`src/rtl/dram_uart_dumper.sv`:
```
// ============================================================================
//  Module   : dram_uart_dumper
//  Purpose  : Reads a block of bytes from data memory after the processor
//             finishes and streams each byte out on a UART TX line
//             (8N1, LSB first).
//  Options  : DUMP_PARITY_EN - when defined, an even-parity bit is inserted
//             between the data bits and the stop bit (8E1 framing).
//  Revision : 1.0 - initial release
// ============================================================================
`default_nettype none

module dram_uart_dumper #(
    parameter int ADDR_W       = 19,
    parameter int DATA_W       = 8,
    parameter int CLKS_PER_BIT = 434,
    parameter int RD_LAT       = 1
) (
    input  logic              clk,
    input  logic              rst_n,
    input  logic              start,
    input  logic [ADDR_W-1:0] base_addr,
    input  logic [ADDR_W:0]   length,
    output logic [ADDR_W-1:0] d_addr,
    output logic              rd_en,
    input  logic [DATA_W-1:0] rd_data,
    output logic              tx,
    output logic              busy,
    output logic              done
);

    localparam logic [15:0] BIT_LAST = 16'(CLKS_PER_BIT - 1);
    localparam logic [15:0] LAT_LAST = 16'(RD_LAT - 1);

    typedef enum logic [2:0] {
        S_IDLE       = 3'd0,
        S_READ       = 3'd1,
        S_WAIT       = 3'd2,
        S_START_BIT  = 3'd3,
        S_DATA_BITS  = 3'd4,
`ifdef DUMP_PARITY_EN
        S_PARITY_BIT = 3'd5,
`endif
        S_STOP_BIT   = 3'd6,
        S_DONE       = 3'd7
    } state_t;

    state_t            state_q;
    logic [ADDR_W-1:0] d_addr_q;
    logic [ADDR_W:0]   remaining_q;
    logic [15:0]       timer_q;
    logic [2:0]        bit_idx_q;
    logic [7:0]        shift_q;
    logic              tx_q;
    logic              rd_en_q;
    logic              busy_q;
    logic              done_q;
`ifdef DUMP_PARITY_EN
    logic              parity_q;
`endif

    // Next address wraps naturally at 2^ADDR_W; tick marks the last cycle of
    // the current bit (or of the read-latency wait).
    logic [ADDR_W-1:0] addr_next_d;
    logic              tick_d;
    assign addr_next_d = d_addr_q + ADDR_W'(1);
    assign tick_d      = (timer_q == 16'd0);

    // Dump sequencer: memory read, UART framing and all registered outputs.
    always_ff @(posedge clk or negedge rst_n) begin
        if (!rst_n) begin
            state_q     <= S_IDLE;
            d_addr_q    <= '0;
            remaining_q <= '0;
            timer_q     <= '0;
            bit_idx_q   <= '0;
            shift_q     <= '0;
            tx_q        <= 1'b1;
            rd_en_q     <= 1'b0;
            busy_q      <= 1'b0;
            done_q      <= 1'b0;
`ifdef DUMP_PARITY_EN
            parity_q    <= 1'b0;
`endif
        end else begin
            // Strobes default low; only the entry into READ raises rd_en.
            done_q  <= 1'b0;
            rd_en_q <= 1'b0;
            case (state_q)
                S_IDLE: begin
                    if (start) begin
                        d_addr_q    <= base_addr;
                        remaining_q <= length;
                        busy_q      <= 1'b1;
                        if (length == '0) begin
                            state_q <= S_DONE;
                        end else begin
                            state_q <= S_READ;
                            rd_en_q <= 1'b1;
                        end
                    end
                end
                S_READ: begin
                    state_q <= S_WAIT;
                    timer_q <= LAT_LAST;
                end
                S_WAIT: begin
                    if (tick_d) begin
                        // Byte is captured; the address may now move on.
                        shift_q     <= rd_data[7:0];
`ifdef DUMP_PARITY_EN
                        parity_q    <= ^rd_data[7:0];
`endif
                        d_addr_q    <= addr_next_d;
                        remaining_q <= remaining_q - (ADDR_W + 1)'(1);
                        state_q     <= S_START_BIT;
                        timer_q     <= BIT_LAST;
                        tx_q        <= 1'b0;
                    end else begin
                        timer_q <= timer_q - 16'd1;
                    end
                end
                S_START_BIT: begin
                    if (tick_d) begin
                        state_q   <= S_DATA_BITS;
                        timer_q   <= BIT_LAST;
                        bit_idx_q <= 3'd0;
                        tx_q      <= shift_q[0];
                    end else begin
                        timer_q <= timer_q - 16'd1;
                    end
                end
                S_DATA_BITS: begin
                    if (tick_d) begin
                        timer_q <= BIT_LAST;
                        shift_q <= shift_q >> 1;
                        if (bit_idx_q == 3'd7) begin
`ifdef DUMP_PARITY_EN
                            state_q <= S_PARITY_BIT;
                            tx_q    <= parity_q;
`else
                            state_q <= S_STOP_BIT;
                            tx_q    <= 1'b1;
`endif
                        end else begin
                            // tx is registered, so present the next bit now.
                            bit_idx_q <= bit_idx_q + 3'd1;
                            tx_q      <= shift_q[1];
                        end
                    end else begin
                        timer_q <= timer_q - 16'd1;
                    end
                end
`ifdef DUMP_PARITY_EN
                S_PARITY_BIT: begin
                    if (tick_d) begin
                        state_q <= S_STOP_BIT;
                        timer_q <= BIT_LAST;
                        tx_q    <= 1'b1;
                    end else begin
                        timer_q <= timer_q - 16'd1;
                    end
                end
`endif
                S_STOP_BIT: begin
                    if (tick_d) begin
                        if (remaining_q != '0) begin
                            state_q <= S_READ;
                            rd_en_q <= 1'b1;
                        end else begin
                            state_q <= S_DONE;
                        end
                    end else begin
                        timer_q <= timer_q - 16'd1;
                    end
                end
                S_DONE: begin
                    done_q  <= 1'b1;
                    busy_q  <= 1'b0;
                    state_q <= S_IDLE;
                end
                default: begin
                    state_q <= S_IDLE;
                    tx_q    <= 1'b1;
                    busy_q  <= 1'b0;
                end
            endcase
        end
    end

    assign d_addr = d_addr_q;
    assign rd_en  = rd_en_q;
    assign tx     = tx_q;
    assign busy   = busy_q;
    assign done   = done_q;

endmodule

`default_nettype wire

```
`config.mk`:
```
export PLATFORM = ihp-sg13g2
export DESIGN_NAME = dram_uart_dumper
export DESIGN_NICKNAME = d
export VERILOG_FILES = /design/src/rtl/dram_uart_dumper.sv
export SDC_FILE = /design/constraint.sdc
export NUM_CORES = 1
export LEC_CHECK = 0
export ABC_AREA = 0
export BUFFER_PORTS_ARGS = -buffer_cell sg13g2_buf_2
export CORE_ASPECT_RATIO = 1.4
export CORE_MARGIN = 20
export CORE_UTILIZATION = 30
export CTS_CLUSTER_DIAMETER = 40
export DETAILED_ROUTE_END_ITERATION = 12
export GPL_ROUTABILITY_DRIVEN = 0
export GPL_TIMING_DRIVEN = 0
export SLEW_MARGIN = 10
export SYNTH_ARGS = -nofsm -noshare
export SYNTH_HDL_FRONTEND = slang
export SYNTH_SLANG_ARGS = --single-unit
```
`constraint.sdc`:
```
create_clock -name clk -period 1.4 [get_ports clk]
set_clock_uncertainty 0.15 [all_clocks]
set_input_delay 0.28 -clock clk [delete_from_list [all_inputs] [get_ports clk]]
set_output_delay 0.28 -clock clk [all_outputs]
set_load 0.01 [all_outputs]
```
After elaboration in Yosys (flattened, before gate mapping)
Cells that the tools add are included.

Flip-flop bits (word level): 73. Output and inout port bits: 23. Word-level logic and storage cells: 87.

$add $sub $neg: 4. Equal/unequal tests: 15. Muxes and demuxes: 38. Bitwise gates (word level): 2. Reductions and logical operators: 18.

Operator list (number): $pmux W16 S3 (1); $mux W20 (2); $pmux W20 S2 (1); $mux W19 (2); $pmux W19 S2 (1); $mux W3 (11); $mux W16 (2); $logic_not A20 Y1 (1); $reduce_bool A20 Y1 (1); $sub A20 B1 Y20 const B (1); $add A19 B1 Y19 const B (1); $pmux W3 S6 (1); $logic_not A16 Y1 (1); $mux W8 (2); $ne A2 B2 Y1 const B (8); $pmux W8 S2 (1); $sub A16 B1 Y16 const B (1); $eq A3 B3 Y1 const B (4); $mux W1 (10); $reduce_and A4 Y1 (2); $eq A3 B2 Y1 const B (2); $pmux W3 S2 (1); $reduce_and A3 Y1 (2); $reduce_and A6 Y1 (1); other kinds (12) (17).

Depth between registers and ports, before layout
Gate-level depths: netlist (run 1).

Depth after elaboration: 4. Mapped depth: 9. Depth with buffers taken out: 5.

Least setup slack after synthesis (run 1)
Ideal clock, no wire load.

Path type: register to register. Start point: register remaining_q[5]. End point: register remaining_q[17]. Setup time: 0.139 ns. Data arrival time: 1.141 ns. Path slack: -0.030 ns. Stages on the path, launching flop included: 7. Clock period less this slack: 1.430 ns. Cell sequence: dfrbpq_1 > nor4_1 > nand4_1 > buf_4 > nor3_1 > mux2_1 > a221oi_1.

Word-level cells in the longest chain between the ends: 3.

Ends and longest elaborated chain: start: declaration (line 49) `logic [ADDR_W:0] remaining_q;`; start signal: assignment (line 92) `remaining_q <= length;`; start signal: assignment (line 114) `remaining_q <= remaining_q - (ADDR_W + 1)'(1);`; $sub A20 B1 Y20 (line 114); $mux W20 (line 107) `if (tick_d) begin`; $pmux W20 S2 (line 88) `case (state_q)`.

Every way passes these cells. The select of a mux whose other input is x is not followed. A chain may end at the register's enable or synchronous reset.

Worst setup path after layout (run 1)
Start point: register timer_q[5]. End point: register timer_q[8].

Word-level cells in the longest chain between the ends: 3. Elaborated cells on any way between the ends: 7. Classes of those cells: add/sub (1); eq/ne (1); mux (3); reduce/logical (2).

Ends and longest elaborated chain: start: declaration (line 50) `logic [15:0] timer_q;`; start signal: assignment (line 119) `timer_q <= timer_q - 16'd1;`; start signal: assignment (line 129) `timer_q <= timer_q - 16'd1;`; start signal: assignment (line 150) `timer_q <= timer_q - 16'd1;`; $sub A16 B1 Y16 or $logic_not A16 Y1 (tied branches); $mux W16, or another cell as far along (line 107, 123, 133); $pmux W16 S3 or $reduce_and A2 Y1 (tied branches).

Parallel ways exist; a longest one is shown, timed or not. The select of a mux whose other input is x is not followed.

==> reports/results.ini, run 1 <==
[finish]
fill_cells=1600
seq_area_um2=3610
multi_input_area_um2=4530
fin_area_um2=12500
finish.utilization_pct=46.0
final_cells=820
diodes=0
area_delta_synth_final_pct=48.8
nets=865
drive_gt1_share_pct=33.8

[setup_path]
crit_slowest_cell=dfrbpq_2
critical_path_required_ns=1.43
reg2reg_slack_ns=-0.22
critPathBufInv=9
end_kind=flip-flop
path_cells=nor4_2, buf_1, buf_1, buf_1, buf_1, buf_1, buf_1, buf_1, buf_1, buf_1, and2_1, nor2_1, nor3_2, o21ai_1
critPathKind=flip-flop to flip-flop
rr_worst_depth=14
rr_startpoint=timer_q[5]
cpMostUsedCell=buf_1
reg2reg_to=timer_q[8]
worst-path-max-fanout=2
start_kind=flip-flop
arrival_ns=1.65
critPathMaxStageDelay_ns=0.19
crit_family=buffers and inverters

[routing]
vias=5716
wl_per_cell_um=32.7
first_pass_iters=4
ant_nets=0
viasPerCell=6.97
drtIter0Drc=441
drc=0
routed_wl_um=26800

[yosys]
synth_top_area_cell=dfrbpq_1
syn_area_per_cell_um2=14.3
synthMuxAreaShare_pct=1.30
synth_cells=585
synth-simple-area-share_pct=26.3
synth_comb_area_leader=simple AND/OR/NAND/NOR gates
ys_types=34
yosys.area.top_type_share_pct=42.7
synth_seq_cells=73
synth_area_um2=8380
synth-compound-area-share_pct=22.1
synth_nets=635
ys_warn_count=1
synth_area_leaders=dfrbpq_1 (43%), o21ai_1 (9.3%), a21oi_1 (5.1%)
ys_seq_area_share_pct=42.7
synthTopCellsByCount=o21ai_1 (86), dfrbpq_1 (73), nor2_1 (52)
synthXorXnorAreaFrac_pct=0
synthMostInstantiatedCell=o21ai_1
dominantRegCellSynth=dfrbpq_1

[floorplan]
die-area_um2=43100
tap-cell-count=0
core.rowCount=51
core-area_um2=27100
die_w_um=181
io_pins=73
initial_core_util_pct=30.9
chipHeight_um=238

[timing]
finalCriticalPeriod_ns=1.62
drv_fanout=1
slew_headroom_pct=88.7
period_share_pct=116
setup_viol=69
setup_ws_ns=-0.222
hold_viol_final=0
fmax_mhz=617
whs_ns=0.0280
worst_slew_pin_slew_ns=0.282
maxSlewViolCount=0
rsz0062_at_grt=yes

[clocking]
path_clk_slew_ns=0.03
clockBufferDepth=2
clock_latency_ns=0.30
cts_tree=built
cts.sinks=73
root_buffer=buf_8
numCtsBuffers=17
htreeDepth=4

[power]
fin_total_pwr_uw=7980
leakagePower_uw=1.02
ir_drop_uv=12000
power.density_nw_per_um2=640

[placed_design]
dp.cells=701
dpl.hpwl_um=18600
place_area_um2=9370
io_buffer_count=72

[worst_hold_path]
min_from=base_addr[13]
hp-class=primary input to flip-flop
worstHoldEndpoint=d_addr[13]
min_path_cells=3

[grt]
grt_pass1_wl_um=38600
grt_pass1_vias=5221
grt_use_total_pct=8.00
antenna_found_initial=0
grt_max_degree=17
grt_overflow=0

[outcome]
status=finished with violations
failed_checks=max-fanout violations, negative setup slack

[run]
maxCapViolations=0

-- worst reg2reg max path, stage by stage, from the launching register on --
cell,delay [ns]
dfrbpq_2,0.19
nor4_2,0.16
buf_1,0.11
buf_1,0.07
buf_1,0.08
buf_1,0.08
buf_1,0.07
buf_1,0.07
buf_1,0.06
buf_1,0.06
buf_1,0.06
and2_1,0.10
nor2_1,0.06
nor3_2,0.11
o21ai_1,0.07
-- metrics by stage --
step                setup slack, ns  TNS (ns)
floorplan                   0.00891         0
global placement             -0.332    -34.15
detailed placement           -0.696    -31.54
CTS                         -0.0982     -2.87
global route                 -0.333    -13.05
finish                       -0.222     -8.19
-- repair_timing --
action	in CTS	in global routing
hold buffers	2	0
pin swaps	86	42
resized for setup	184	47
setup endpoints to repair	72	70
setup buffers	78	27
endpoints found under the hold margin	2	0
-- sequential cells by signal (all words and copies together), names as in the netlist --
name and flops:
timer_q 16, tx 1, done 1, rd_en 1
shift_q 8, busy 1, remaining_q 20, bit_idx_q 3
state_q 3, d_addr 19
-- power by group --
| part | total [uW] | internal (uW) | switching (uW) |
|---|---|---|---|
| sequential | 3640 | 3370 | 271 |
| clock | 2490 | 1720 | 761 |
| combinational | 1850 | 873 | 979 |
| total | 7980 | 5970 | 2010 |
-- worst max-delay path by stage --
stage / start / end / cells after the start
6_report: timer_q[5] / timer_q[8] / 14
5_1_grt: timer_q[5] / timer_q[8] / 14
2_1_floorplan: remaining_q[0] / remaining_q[17] / 7
3_3_place_gp: state_q[0] / d_addr[9] / 8
4_1_cts: timer_q[3] / timer_q[12] / 9
3_5_place_dp: start / remaining_q[0] / 10
-- kinds of logic (layout without fill, tap and decap cells) --
group | count (synthesis) | after routing
AND/OR/NAND/NOR | 237 | 237
AO/OA/AOI/OAI | 185 | 185
buffers and inverters | 84 | 319
flip-flops | 73 | 73
multiplexers | 6 | 6
-- cell usage in the layout, fill, tap and decap left out, types with 2 or more instances in the layout --
| cell type | synthesis | layout |
|---|---|---|
| a21o_1 | 6 | 6 |
| a21oi_1 | 47 | 33 |
| a21oi_2 | 1 | 15 |
| a221oi_1 | 19 | 19 |
| a22oi_1 | 26 | 26 |
| and2_1 | 8 | 7 |
| and3_1 | 4 | 3 |
| and4_1 | 4 | 3 |
| buf_1 | 20 | 79 |
| buf_16 | 0 | 32 |
| buf_2 | 13 | 107 |
| buf_4 | 9 | 18 |
| buf_8 | 1 | 33 |
| dfrbpq_1 | 73 | 56 |
| dfrbpq_2 | 0 | 17 |
| dlygate4sd3_1 | 0 | 2 |
| inv_1 | 41 | 47 |
| mux2_1 | 6 | 6 |
| nand2_1 | 40 | 33 |
| nand2_2 | 1 | 8 |
| nand2b_1 | 16 | 16 |
| nand3_1 | 23 | 23 |
| nand3b_1 | 3 | 3 |
| nand4_1 | 11 | 11 |
| nor2_1 | 52 | 47 |
| nor2_2 | 2 | 7 |
| nor3_1 | 23 | 10 |
| nor3_2 | 4 | 17 |
| nor4_1 | 25 | 12 |
| nor4_2 | 2 | 15 |
| o21ai_1 | 86 | 86 |
| or2_1 | 6 | 6 |
| or3_1 | 6 | 6 |
| or3_2 | 2 | 2 |
| or4_1 | 2 | 2 |
-- metal layers --
| layer | up-vias | global-route usage (%) | routed length, um |
|---|---|---|---|
| Metal1 | 2646 | - | - |
| Metal2 | 2731 | 23.0 | 14600 |
| Metal3 | 334 | 9.63 | 9470 |
| Metal5 | - | 0 | 14 |
| Metal4 | 5 | 1.06 | 2670 |
-- area by class of cell --
type | count | area share [%]
inverter | 41 | 1.83
timing repair buffer | 217 | 21.5
multi-input combinational | 428 | 36.3
sequential | 73 | 28.9
buffer | 37 | 5.11
clock inverter | 7 | 0.306
clock buffer | 17 | 6.01
No activity file was read; power rests on OpenSTA's default activity.
==> inputs of run 2 (changes only) <==
--- a/config.mk
+++ b/config.mk
@@ -9,11 +9,13 @@
 export BUFFER_PORTS_ARGS = -buffer_cell sg13g2_buf_2
 export CORE_ASPECT_RATIO = 1.4
 export CORE_MARGIN = 20
-export CORE_UTILIZATION = 30
+export CORE_UTILIZATION = 45
+export CTS_BUF_LIST = sg13g2_buf_8
 export CTS_CLUSTER_DIAMETER = 40
 export DETAILED_ROUTE_END_ITERATION = 12
 export GPL_ROUTABILITY_DRIVEN = 0
 export GPL_TIMING_DRIVEN = 0
+export PLACE_DENSITY = 0.68
 export SLEW_MARGIN = 10
 export SYNTH_ARGS = -nofsm -noshare
 export SYNTH_HDL_FRONTEND = slang
==> reports/results.ini, run 2 (synthesis gave the netlist of run 1 again) <==
[timing]
period_share_pct=112  ; was 116%
finalCriticalPeriod_ns=1.57  ; was 1.62 ns
rsz0062_at_grt=yes  ; unchanged
maxSlewViolCount=0  ; unchanged
slew_headroom_pct=83.1  ; was 88.7%
setup_viol=67  ; was 69
fmax_mhz=638  ; was 617 MHz
whs_ns=0.0834  ; was 0.0280 ns
finalSetupTns_ns=-5.51  ; was -8.19 ns
worst_slew_pin_slew_ns=0.424  ; was 0.282 ns
setup_ws_ns=-0.166  ; was -0.222 ns
hold_viol_final=0  ; unchanged
drv_fanout=1  ; unchanged

[clocking]
cts_tree=built  ; unchanged
clockBufferDepth=2  ; unchanged
clock_latency_ns=0.24  ; was 0.30 ns
root_buffer=buf_8  ; unchanged
htreeDepth=4  ; unchanged
cts.sinks=73  ; unchanged
path_clk_slew_ns=0.03  ; about the same
numCtsBuffers=17  ; unchanged

[grt]
grt_use_total_pct=10.7  ; was 8.00%
metal4_usage_pct=0.991  ; was 1.06%
antenna_found_initial=0  ; unchanged
grt_pass1_wl_um=37200  ; was 38600 um
grt_pass1_vias=5312  ; was 5221
grt_max_degree=17  ; unchanged
grt_overflow=0  ; unchanged
use_metal3_pct=13.7  ; was 9.63%
busiest_layer=Metal2  ; unchanged
grt_use_metal2_pct=30.6  ; was 23.0%

[floorplan]
io_pins=73  ; unchanged
core-area_um2=18200  ; was 27100 um^2
core.rowCount=42  ; was 51
chipHeight_um=201  ; was 238 um
initial_core_util_pct=46.0  ; was 30.9%
tap-cell-count=0  ; unchanged
die-area_um2=31300  ; was 43100 um^2
die_w_um=155  ; was 181 um

[power]
leakagePower_uw=0.491  ; was 1.02 uW
power.share.clock_pct=21.6  ; was 31.1%
power.density_nw_per_um2=582  ; was 640 nW/um^2
power.switching_uw=1860  ; was 2010 uW
p_sw_share_pct=26.6  ; was 25.2%
internal-power_uw=5120  ; was 5970 uW
ir_drop_uv=9340  ; was 12000 uV
seq_power_share_pct=52.3  ; was 45.6%
combPwrFrac_pct=26.0  ; was 23.2%

[setup_path]
start_kind=flip-flop  ; unchanged
path_cells=nor4_2, buf_2, buf_1, nand2_2, buf_1, buf_2, nor4_2, a21o_1, o21ai_1  ; was nor4_2, buf_1, buf_1, buf_1, buf_1, buf_1, buf_1, buf_1, buf_1, buf_1, and2_1, nor2_1, nor3_2, o21ai_1
critPathBufInv=4  ; was 9
end_kind=flip-flop  ; unchanged
worst-path-max-fanout=5  ; was 2
critPathMaxStageDelay_ns=0.19  ; about the same
critPathKind=flip-flop to flip-flop  ; unchanged
arrival_ns=1.52  ; was 1.65 ns
critical_path_required_ns=1.35  ; was 1.43 ns
crit_slowest_cell=dfrbpq_2  ; unchanged
crit_family=simple AND/OR/NAND/NOR gates  ; was buffers and inverters

[routing]
ant_nets=0  ; unchanged
viasPerCell=7.09  ; was 6.97
wl_metal2_um=13300  ; was 14600 um
first_pass_iters=5  ; was 4
routed_wl_um=25700  ; was 26800 um
metal4_length_um=2720  ; was 2670 um
vias=5778  ; was 5716
wl_per_cell_um=31.5  ; was 32.7 um
drtIter0Drc=515  ; was 441
metal3WireLength_um=9570  ; was 9470 um
drc=0  ; unchanged

[finish]
diodes=0  ; unchanged
largest_reg_flops=20  ; unchanged
top_register=remaining_q  ; unchanged
fin_area_um2=12000  ; was 12500 um^2
layout_common_cells=buf_2 (103), o21ai_1 (86), buf_1 (83)  ; was buf_2 (107), o21ai_1 (86), buf_1 (79)
drive_gt1_share_pct=35.0  ; was 33.8%
nets=860  ; was 865
final_common_cell=buf_2  ; unchanged
area_delta_synth_final_pct=43.2  ; was 48.8%

[placed_design]
place_area_um2=9360  ; was 9370 um^2
io_buffer_count=72  ; unchanged
dpl.hpwl_um=17500  ; was 18600 um

[run]
maxCapViolations=0  ; unchanged

[outcome]
status=finished with violations  ; unchanged
failed_checks=max-fanout violations, negative setup slack  ; unchanged

[worst_hold_path]
hp-class=primary input to flip-flop  ; unchanged

run 2: final cells by class:
| cell class | count | area (um^2) |
|---|---|---|
| clock buffer | 17 | 401 |
| sequential | 73 | 3610 |
| fill | 889 | 6210 |
| timing repair buffer | 213 | 2480 |
| clock inverter | 7 | 38.1 |
| inverter | 41 | 229 |
| multi-input combinational | 428 | 4570 |
| buffer | 36 | 670 |
run 2: worst paths after layout:
kind	start	cells past startpoint	slack, ns	endpoint
max	timer_q[13]	9	-0.17	remaining_q[18]
min	rd_data[7]	3	0.08	shift_q[7]
max reg2reg	timer_q[13]	9	-0.17	remaining_q[18]
min reg2reg	timer_q[15]	2	0.15	timer_q[15]
max in group asynchronous	rst_n	4	0.22	done
min in group asynchronous	rst_n	2	0.26	timer_q[14]
run 2: timing repair:
item,4_1_cts,5_1_grt
setup buffers,79,20
pin swaps,85,48
resized for setup,174,59
hold buffers,0,0
gates cloned,0,0
endpoints found under the hold margin,0,0
setup endpoints to repair,72,70
run 2: metrics by stage:
step | util [%] | total power (uW) | setup slack [ns] | std cells
after floorplan | - | 4400 | 0.00891 | 585
after global placement | 49.7 | 4810 | -0.299 | 657
after detailed placement | 51.4 | 4910 | -0.689 | 700
after CTS | 63.5 | 6790 | -0.0953 | 798
after global routing | 65.9 | 7250 | -0.251 | 815
final | 65.9 | 6990 | -0.166 | 815
run 2: power by group through the flow:
stage	clock network, uW	logic [uW]	registers, uW
floorplan	0	840	3560
global placement	0	1220	3590
detailed placement	0	1310	3600
CTS	1520	1650	3630
global route	1600	1960	3680
finish	1510	1820	3650
run 2: worst register-to-register path, stage delays in order, from the launching register on:
cell	delay [ns]
dfrbpq_2	0.19
nor4_2	0.18
buf_2	0.16
buf_1	0.09
nand2_2	0.09
buf_1	0.10
buf_2	0.08
nor4_2	0.16
a21o_1	0.17
o21ai_1	0.07
run 2: layer usage:
metal / vias up / part of all wire, %
Metal1: 2638 / -
Metal4: 10 / 11
Metal2: 2713 / 52
Metal3: 417 / 37
Metal5: - / 0.18
